$ cat config.mk
export PLATFORM = ihp-sg13g2
export DESIGN_NAME = stg0ia
export DESIGN_NICKNAME = d
export VERILOG_FILES = /design/src/rtl/stg0ia_pkg.sv /design/src/rtl/stg0ia_cnt.sv /design/src/rtl/stg0ia.sv
export SDC_FILE = /design/constraint.sdc
export NUM_CORES = 1
export LEC_CHECK = 0
export ABC_AREA = 0
export BUFFER_PORTS_ARGS = -buffer_cell sg13g2_buf_2
export CAP_MARGIN = 30
export CORE_MARGIN = 18
export CORE_UTILIZATION = 25
export CTS_BUF_LIST = sg13g2_buf_4
export DETAILED_ROUTE_END_ITERATION = 10
export GPL_TIMING_DRIVEN = 0
export SLEW_MARGIN = 20
export SYNTH_ARGS = -nofsm -noshare
export SYNTH_HDL_FRONTEND = slang
export SYNTH_SLANG_ARGS = --single-unit
$ cat constraint.sdc
create_clock -name iw_clk -period 3.6 [get_ports iw_clk]
set_input_delay 0.54 -clock iw_clk [delete_from_list [all_inputs] [get_ports iw_clk]]
set_output_delay 0.54 -clock iw_clk [all_outputs]
set_load 0.1 [all_outputs]
$ cat src/rtl/stg0ia_pkg.sv
// Shared sizes, state encodings and PC helper for the instruction-address stage.
package stg0ia_pkg;

  localparam int unsigned SIZE_ADDR = 32;
  localparam int unsigned HBIT_ADDR = SIZE_ADDR - 1;
  localparam int unsigned CNT_W     = 4;

  typedef logic [HBIT_ADDR:0] addr_t;
  typedef logic [CNT_W-1:0]   cnt_t;

  // State encodings are fixed so they read the same in waveforms and debug taps.
  typedef enum logic [1:0] {
    S_BOOT   = 2'd0,
    S_RUN    = 2'd1,
    S_BUBBLE = 2'd2,
    S_HALT   = 2'd3
  } state_e;

  // Word-addressed sequential advance; all-ones wraps silently to zero.
  function automatic addr_t pc_inc(input addr_t pc);
    return pc + addr_t'(1);
  endfunction

endpackage

$ cat src/rtl/stg0ia_cnt.sv
// Loadable down-counter with enable and an "equals one" flag, shared by BOOT and BUBBLE.
module stg0ia_cnt
  import stg0ia_pkg::*;
#(
  parameter cnt_t RESET_VAL = cnt_t'(2)
) (
  input  logic iw_clk,
  input  logic iw_rst,
  input  logic iw_load,
  input  cnt_t iw_load_val,
  input  logic iw_en,
  output logic ow_one_c
);

  cnt_t cnt_q;
  cnt_t cnt_d;

  // Load wins over decrement; decrement saturates at zero.
  always_comb begin
    cnt_d = cnt_q;
    if (iw_load) begin
      cnt_d = iw_load_val;
    end else if (iw_en && (cnt_q != cnt_t'(0))) begin
      cnt_d = cnt_q - cnt_t'(1);
    end
  end

  // Counter register, reloaded with the boot delay on reset.
  always_ff @(posedge iw_clk or posedge iw_rst) begin
    if (iw_rst) begin
      cnt_q <= RESET_VAL;
    end else begin
      cnt_q <= cnt_d;
    end
  end

  assign ow_one_c = (cnt_q == cnt_t'(1));

endmodule

$ cat src/rtl/stg0ia.sv
// Instruction-address stage: owns the PC and decides each cycle whether the fetch is valid.
module stg0ia
  import stg0ia_pkg::*;
#(
  parameter addr_t       RESET_PC       = '0,
  parameter int unsigned BOOT_DELAY     = 2,
  parameter int unsigned BRANCH_BUBBLES = 1
) (
  input  logic              iw_clk,
  input  logic              iw_rst,
  input  logic              iw_stall,
  input  logic              iw_branch_taken,
  input  logic [HBIT_ADDR:0] iw_branch_pc,
  input  logic              iw_halt,
  input  logic              iw_resume,
  output logic [HBIT_ADDR:0] ow_pc,
  output logic              ow_ia_valid,
  output logic              ow_halted
);

  state_e state_q, state_d;
  addr_t  pc_q, pc_d;
  logic   valid_q, valid_d;
  logic   halted_q, halted_d;

  logic   cnt_load;
  logic   cnt_en;
  logic   cnt_one;

  // Boot delay and branch bubbles share one counter; reset preloads the boot delay.
  stg0ia_cnt #(
    .RESET_VAL(cnt_t'(BOOT_DELAY))
  ) u_cnt (
    .iw_clk     (iw_clk),
    .iw_rst     (iw_rst),
    .iw_load    (cnt_load),
    .iw_load_val(cnt_t'(BRANCH_BUBBLES)),
    .iw_en      (cnt_en),
    .ow_one_c   (cnt_one)
  );

  // Next-state, next-PC and next-output decode; priority is branch/halt > stall > advance.
  always_comb begin
    state_d  = state_q;
    pc_d     = pc_q;
    valid_d  = valid_q;
    halted_d = halted_q;
    cnt_load = 1'b0;
    cnt_en   = 1'b0;

    case (state_q)
      S_BOOT: begin
        valid_d = 1'b0;
        cnt_en  = 1'b1;
        if (cnt_one) begin
          state_d = S_RUN;
          valid_d = 1'b1;
        end
      end

      S_RUN: begin
        if (iw_halt) begin
          state_d  = S_HALT;
          valid_d  = 1'b0;
          halted_d = 1'b1;
          if (iw_branch_taken) begin
            pc_d = iw_branch_pc;
          end else if (!iw_stall) begin
            pc_d = pc_inc(pc_q);
          end
        end else if (iw_branch_taken) begin
          pc_d = iw_branch_pc;
          if (BRANCH_BUBBLES == 0) begin
            valid_d = 1'b1;
          end else begin
            valid_d  = 1'b0;
            cnt_load = 1'b1;
            state_d  = S_BUBBLE;
          end
        end else if (!iw_stall) begin
          pc_d = pc_inc(pc_q);
        end
      end

      S_BUBBLE: begin
        valid_d = 1'b0;
        if (iw_halt) begin
          state_d  = S_HALT;
          halted_d = 1'b1;
          if (iw_branch_taken) begin
            pc_d = iw_branch_pc;
          end
        end else if (iw_branch_taken) begin
          pc_d     = iw_branch_pc;
          cnt_load = 1'b1;
        end else if (!iw_stall) begin
          if (cnt_one) begin
            state_d = S_RUN;
            valid_d = 1'b1;
          end else begin
            cnt_en = 1'b1;
          end
        end
      end

      S_HALT: begin
        valid_d = 1'b0;
        if (iw_branch_taken) begin
          pc_d = iw_branch_pc;
        end
        if (iw_resume) begin
          state_d  = S_RUN;
          valid_d  = 1'b1;
          halted_d = 1'b0;
        end
      end

      default: begin
        state_d  = S_BOOT;
        valid_d  = 1'b0;
        halted_d = 1'b0;
      end
    endcase
  end

  // State, PC and output registers.
  always_ff @(posedge iw_clk or posedge iw_rst) begin
    if (iw_rst) begin
      state_q  <= S_BOOT;
      pc_q     <= RESET_PC;
      valid_q  <= 1'b0;
      halted_q <= 1'b0;
    end else begin
      state_q  <= state_d;
      pc_q     <= pc_d;
      valid_q  <= valid_d;
      halted_q <= halted_d;
    end
  end

  assign ow_pc       = pc_q;
  assign ow_ia_valid = valid_q;
  assign ow_halted   = halted_q;

endmodule

Word-level counts from Yosys, hierarchy flattened:

Cells that the tools add are included.

* register bits after elaboration: 40
* input bits: 38
* output and inout bits: 34
* logic and storage cells: 62

* $add $sub $neg: 2
* equality and inequality tests: 11
* muxes and demuxes: 33
* reductions and logical operators: 11

Operators by type and width (count)
* 32-bit two-way mux: 3
* 32-bit one-hot mux with 2 select lines: 1
* 32-bit by 1-bit adder with 32-bit output (second input constant): 1
* 1-bit two-way mux: 16
* 2-bit two-way mux: 7
* 3-bit inequality test (second input constant): 4
* 4-bit two-way mux: 2
* 2-bit one-hot mux with 4 select lines: 1
* 3-bit AND reduction: 2
* 2-bit nonzero test: 3
* 2-bit == test (second input constant): 2
* 4-bit by 1-bit == test with 1-bit output (second input constant): 1
* 2-bit by 1-bit inequality test with 1-bit output (second input constant): 2
* 1-bit one-hot mux with 2 select lines: 2
* 1-bit one-hot mux with 4 select lines: 1
* 4-bit AND reduction: 1
* 4-bit nonzero test: 1
* 2-bit OR reduction: 2
* 4-bit by 1-bit subtractor with 4-bit output (second input constant): 1
* 2-bit by 1-bit == test with 1-bit output (second input constant): 1
* 2-bit zero test: 1
* 2-bit inequality test (second input constant): 1
* 1-bit logical AND: 1

Longest topological paths before layout:

Gate-level depths: netlist of run 1.

* word-level depth: 9
* depth in mapped cells: 8
* depth with buffers taken out: 5

Cells and area by module:

Synthesis of run 1 repeated with hierarchy kept, for this count alone.

* cell total of the unflattened synthesis: 340
* area, all modules: 4778.6 um^2

Modules (own cells, without submodules)
* stg0ia: instances 1, cells each 316, area each 4381.3 um^2, seq. area each 1763.6 um^2
* stg0ia_cnt: instances 1, cells each 24, area each 397.3 um^2, seq. area each 196.0 um^2

Least setup slack after synthesis of run 1:

No wires, ideal clock.

* path kind: flip-flop to flip-flop
* start: register pc_q[0] (netlist: ow_pc[0])
* end: register pc_q[30] (netlist: ow_pc[30])
* library setup time: 140 ps
* arrival: 1640 ps
* data required time: 3460 ps
* path slack: 1819 ps
* stages on the path, launching flop included: 8
* buffers on the path: 2
* period minus slack after synthesis: 1781 ps
* path through: dfrbpq_1 > and4_1 > buf_8 > nand4_1 > buf_2 > nor4_2 > nand4_1 > a221oi_1

* word-level cells in the longest chain between the ends: 4

RTL lines
* from (decl): line stg0ia.sv:22 `addr_t pc_q, pc_d;`
* from (signal assigned): line stg0ia.sv:135 `pc_q <= pc_d;`
* 32-bit by 1-bit adder with 32-bit output: line stg0ia_pkg.sv:21 `return pc + addr_t'(1);`
* 32-bit two-way mux: line stg0ia.sv:68, stg0ia.sv:80
* 32-bit two-way mux: line stg0ia.sv:66, stg0ia.sv:71
* 32-bit one-hot mux with 2 select lines: line stg0ia.sv:51 `case (state_q)`

Every way passes these cells. The select of a mux whose other input is x is not followed.
A chain may end at the register's enable or synchronous reset.

Worst setup path after layout of run 1:

Same ends and word-level chain as after synthesis.

==> summary.txt, run 1 <==
Floorplanning
  • DIE AREA: 0.0291 sq mm
  • Row count: 35
  • I/O pin cnt: between 70 and 80
  • Core ar.: between 0.015 and 0.02 sq mm
  • Initial Util: 0.255
  • Die W: roughly 170 um
  • Well Taps: 0
  • Die height: 171 um

Critical path
  • CP arrival: 1950 ps
  • CP endpoint kind: flop
  • Worst Path Required: 3690 ps
  • WP depth: 8
  • Most numerous cell on the critical path: nand4_1
  • Crit-path cells: and4_1 -> buf_8 -> buf_1 -> nand4_1 -> buf_2 -> nor4_2 -> nand4_1 -> a221oi_1
  • Worst reg-to-reg path cell count: 8
  • CP startpoint kind: flop
  • Critical path class: flop to flop
  • Slowest library cell on the worst path: nor4_2
  • Max incr delay on CP: 330 ps
  • Max FO, Critical Path: 8
  • Delay-heaviest family, CP: simple AND/OR/NAND/NOR gates
  • CP Buf/Inv Count: 3

Clock tree
  • TritonCTS clock tree: done
  • Skew-Pair Late Insertion Delay: around 230 ps
  • Sink Count: 40
  • Num CTS Buffers: 9
  • Hold Buf Count CTS: 0
  • Worst-path clk slew: 50 ps
  • Setup bufs post-CTS: 0
  • H-tree levels: 3
  • Root Buffer Master: buf_4
  • Cts repair resizes: 0
  • Max Root-Sink Buffers: 2

GRT
  • Grt ovf: 0
  • Pin count of the biggest net entering global routing: 9
  • Tot GR Track Use: 0.0629
  • First-pass GRT wire length: 20.2 mm
  • Initial antenna violation count: 0
  • Vias in the first global route: around 2,800

Placed design
  • GP Congestion: between 0.4 and 0.5
  • Port-buffer cells: 71
  • Detail Placement HPWL: roughly 11 mm
  • Post-Place Worst Slack: 1650 ps

Synthesis
  • Post-Syn Instances: 317
  • Ys flop type: dfrbpq_1
  • Synthesized cell area: 0.00454 sq mm
  • Synth top area share: 0.432
  • Yosys reg bits: 40
  • Synth warn: 1
  • Count leader, synth: dfrbpq_1
  • Seq/Total Area, Yosys: 0.432
  • Area leader, netlist: dfrbpq_1
  • Post-synth top cells: dfrbpq_1, o21ai_1, nor2_1
  • Syn_area_per_cell: 14.3 sq um
  • Count of cell types in the netlist: 28
  • Net Count, Synth: 355
  • Leading post-synthesis cells by cell area: dfrbpq_1, o21ai_1, a21oi_1

STA
  • Crit share post-route: 0.518
  • Slack of the critical path: 1740 ps
  • Clk_skew: 8.28 ps
  • Final Max Slew Viols: 0
  • Setup-failing EPs final: 0
  • Least-Margin Pin Slew: 358 ps
  • Fmax: 0.536 GHz
  • Final Hold Viols: 0
  • TNS Setup: 0 ps
  • Unrepaired setup endpoints after global routing: false
  • Max-fanout violation count: 0
  • Slew HR: 0.857
  • Fin crit period: 1860 ps

Detailed routing
  • DRT antenna net count: 0
  • DRC: 0
  • Iteration count of the initial detailed-routing pass: 5
  • Vias: 2,809
  • Total wire length: 13.3 mm
  • Via density: 6.66
  • DR iter-0 viols: 260
  • Routed WL per cell: 31.5 um

Job
  • Max-cap violation count: 0

Status
  • Status: completed

Finish
  • Diode count: 0
  • # fillers: between 1,000 and 1,500
  • Final core occ: 0.309
  • FF+latch area: 0.00196 sq mm
  • Share of layout cells above drive strength 1: 0.199
  • Final nets: 462
  • Area growth from synthesis to layout: 21.1%
  • Multi-input gate area: 0.00228 sq mm

Min path
  • Hold Path Depth: 2
  • Hold Crit Class: flop to flop

Power
  • P_leak: 788 nW
  • Worst vdd ir: between 0.004 and 0.005 V
  • Cell Pwr Density: 462 mW/mm^2
[path summary, 6_finish.rpt]
kind | to | from | slack [ps]
worst max-delay path | ow_pc[30]$_DFFE_PP0P_ | ow_pc[0]$_DFFE_PP0P_ | 1740
worst min-delay path | u_cnt.cnt_q[3]$_DFFE_PP0P_ | u_cnt.cnt_q[3]$_DFFE_PP0P_ | 300
worst max register to register | ow_pc[30]$_DFFE_PP0P_ | ow_pc[0]$_DFFE_PP0P_ | 1740
worst min register to register | u_cnt.cnt_q[3]$_DFFE_PP0P_ | u_cnt.cnt_q[3]$_DFFE_PP0P_ | 300
max in group asynchronous | u_cnt.cnt_q[0]$_DFFE_PP0P_ | iw_rst | 2490
min in group asynchronous | ow_pc[19]$_DFFE_PP0P_ | iw_rst | 740
[sequential cells by signal, summed over array words and instances (netlist names)]
| name | count |
|---|---|
| ow_pc | 32 |
| u_cnt.cnt_q | 4 |
| state_q | 2 |
| ow_halted | 1 |
| ow_ia_valid | 1 |
[power by group]
part,switching [mW],internal (mW)
clock,0.107,0.0918
sequential,0.149,0.873
combinational,1.01,0.302
[cell type report]
class                           count  area share
Inverter                           19      0.0188
Timing Repair Buffer               96       0.150
Clock buffer                        9      0.0238
Buffer                             24      0.0350
Multi-Input combinational cell    234       0.415
Sequential cell                    40       0.357
[logic make-up after synthesis]
family,Yosys count,synth area share
AOI/OAI and AO/OA,81,0.183
xor gates and xnor gates,2,0.00640
buffers and inverters,43,0.0652
DFF,40,0.432
and+or+nand+nor,151,0.313
[tightest hold or removal path, stage by stage (launching register included)]
cell	delay (ps)
dfrbpq_1	170
inv_1	50
a221oi_1	40
[placed cells by master (no fill, tap or decap)]
cell,n
a21o_1,9
a21oi_1,23
a221oi_1,9
a22oi_1,8
and2_1,9
and3_1,4
and4_1,7
buf_1,47
buf_2,72
buf_4,9
buf_8,1
dfrbpq_1,40
inv_1,19
nand2_1,19
nand2b_1,7
nand3_1,22
nand3b_1,3
nand4_1,11
nor2_1,26
nor2b_1,3
nor3_1,21
nor4_1,9
nor4_2,1
o21ai_1,32
or2_1,5
or3_1,1
or3_2,1
or4_1,2
xor2_1,2
[per-layer routing]
layer   vias up  wire length [um]  GRT usage
Metal4        4               886    0.00188
Metal1     1388                 -          -
Metal2     1287              6360      0.157
Metal5        -                65   0.000614
Metal3      130              6000     0.0990
[metrics by stage]
stage          power [mW]  std cells  hold WS (ps)  area, sq um
2_1_floorplan        1.99        317           265         4540
3_3_place_gp         2.29        388           283         5180
3_5_place_dp         2.34        413           284         5360
4_1_cts              2.54        422           297         5490
5_1_grt              2.67        422           332         5490
6_report             2.54        422           296         5490
No activity file was read; power rests on OpenSTA's default activity.
==> inputs of run 2 (changes only) <==
==> constraint.sdc (replaced) <==
create_clock -name iw_clk -period 1.6 [get_ports iw_clk]
set_input_delay 0.24 -clock iw_clk [delete_from_list [all_inputs] [get_ports iw_clk]]
set_output_delay 0.24 -clock iw_clk [all_outputs]
set_load 0.1 [all_outputs]
==> summary.txt, run 2 (synthesis results as in run 1) <==
Finish
  • Max reg flops: 32
  • Most common cell after layout, fill and taps aside: buf_2
  • Area growth from synthesis to layout: 27.1%
  • Diode count: 0
  • Commonest cells after routing, fill and taps aside: buf_2, buf_1, o21ai_1
  • Share of layout cells above drive strength 1: 0.270
  • Final nets: 478
  • Layout Cells excl Fill: approximately 450
  • Final core occ: 0.324

GRT
  • Initial antenna violation count: 0
  • Tot GR Track Use: 0.0652
  • Grt ovf: 0
  • Vias in the first global route: 2,909
  • First-pass GRT wire length: 20.8 mm
  • Pin count of the biggest net entering global routing: 9

STA
  • Clk_skew: approximately 6.2 ps
  • Final Hold Viols: 0
  • Final Max Slew Viols: 0
  • Slew HR: 0.896
  • Setup-failing EPs final: 0
  • Unrepaired setup endpoints after global routing: false
  • Fmax: 0.665 GHz
  • Fin crit period: 1500 ps
  • Least-Margin Pin Slew: 262 ps
  • Crit share post-route: 0.940
  • Max-fanout violation count: 0

Min path
  • Hold Crit Class: primary input to flop

Placed design
  • Cells after DPL: between 400 and 500
  • Detail Placement HPWL: roughly 11 mm
  • GP Congestion: around 0.49
  • Port-buffer cells: 71

Critical path
  • CP startpoint kind: flop
  • Worst Path Required: 1700 ps
  • CP arrival: about 1600 ps
  • Crit-path cells: and4_2 -> buf_8 -> buf_4 -> nand4_1 -> buf_4 -> buf_1 -> buf_1 -> nor2_1 -> a21o_1 -> nand4_1
  • Delay-heaviest family, CP: simple AND/OR/NAND/NOR gates
  • Max FO, Critical Path: 8
  • CP Buf/Inv Count: 5
  • Critical path class: flop to flop
  • CP endpoint kind: flop
  • Slowest library cell on the worst path: dfrbpq_2
  • Max incr delay on CP: roughly 210 ps

Clock tree
  • Skew-Pair Late Insertion Delay: 230 ps
  • Sink Count: 40
  • Root Buffer Master: buf_4
  • Max Root-Sink Buffers: 2
  • TritonCTS clock tree: done
  • Worst-path clk slew: 50 ps
  • H-tree levels: 3
  • Num CTS Buffers: 9

Power
  • Sequential share of power: 0.399
  • Clock share of power: 0.081
  • Comb power frac: 0.520
  • Worst vdd ir: 0.00653 V
  • Internal power: just under 3 mW
  • Cell Pwr Density: just over 1000 mW/mm^2
  • Sw Ratio: 0.495
  • P_leak: approximately 770 nW
  • Psw: 2.90 mW

Status
  • Status: completed

Floorplanning
  • DIE AREA: 0.0291 sq mm
  • Row count: 35
  • Well Taps: 0
  • Core ar.: 0.0178 sq mm
  • Die W: 171 um
  • Die height: 171 um
  • Initial Util: 0.255
  • I/O pin cnt: 72

Detailed routing
  • Vias: 2,914
  • Iteration count of the initial detailed-routing pass: 5
  • DR iter-0 viols: 211
  • DRT antenna net count: 0
  • Via density: 6.55
  • Total wire length: 13.8 mm
  • Routed WL per cell: 31.1 um
  • DRC: 0

Job
  • Max-cap violation count: 0
## run 2: cell count changes in the layout (fill, tap and decap cells not counted), moves of 7 or more
cell      before  now
inv_1         19   26
buf_2         72   81
dfrbpq_1      40   24
dfrbpq_2       0   16
buf_4          9   16
## run 2: cell type report
| type | count | area (sq um) |
|---|---|---|
| fill | 1212 | 12000 |
| timing repair buffer | 112 | 1000 |
| inverter | 19 | 103 |
| clock buffer | 9 | 131 |
| multi-input combinational | 234 | 2300 |
| buffer | 24 | 201 |
| clock inverter | 7 | 38.1 |
| sequential | 40 | 1990 |
## run 2: power groups by stage
stage               clock, mW  combinational [mW]  sequential, mW
finish                  0.476                3.05            2.34
global route            0.535                3.25            2.39
detailed placement          0                2.98            2.35
CTS                     0.493                3.01            2.33
floorplan                   0               0.815            3.69
global placement            0                2.87            2.33
## run 2: path summary, 6_finish.rpt
path                                             from                         end  slack, ps  depth (start not counted)
max in group asynchronous                      iw_rst        ow_pc[5]$_DFFE_PP0P_        620                          5
min in group asynchronous                      iw_rst       ow_pc[22]$_DFFE_PP0P_        550                          4
hold reg to reg            u_cnt.cnt_q[3]$_DFFE_PP0P_  u_cnt.cnt_q[3]$_DFFE_PP0P_        300                          2
setup / recovery                 ow_pc[0]$_DFFE_PP0P_       ow_pc[22]$_DFFE_PP0P_        100                         10
setup reg to reg                 ow_pc[0]$_DFFE_PP0P_       ow_pc[22]$_DFFE_PP0P_        100                         10
hold / removal                              iw_resume      state_q[1]$_DFFE_PP0P_        170                          2
## run 2: stage by stage
step	setup WS [ps]	hold WS [ps]	cell area (sq um)	TNS, ps	total power, mW
floorplan	7.67	265	4570	0	4.51
global placement	-14.4	284	5210	-145	5.20
detailed placement	-197	287	5400	-2620	5.33
CTS	4.25	154	5610	0	5.83
global route	8.98	152	5770	0	6.17
finish	95.4	169	5770	0	5.86
## run 2: layer usage
layer / vias up / global-route usage / routed length [um]
Metal1: 1429 / - / -
Metal4: 0 / 0.00376 / 886
Metal3: 145 / 0.101 / 6030
Metal2: 1340 / 0.164 / 6940
Metal5: - / 0 / 0
## run 2: timing repair
item	in CTS	in global routing
pin swaps	1	5
gates resized for setup	9	15
hold buffers	0	0
setup buffers	3	12
endpoints found under the setup margin	28	28
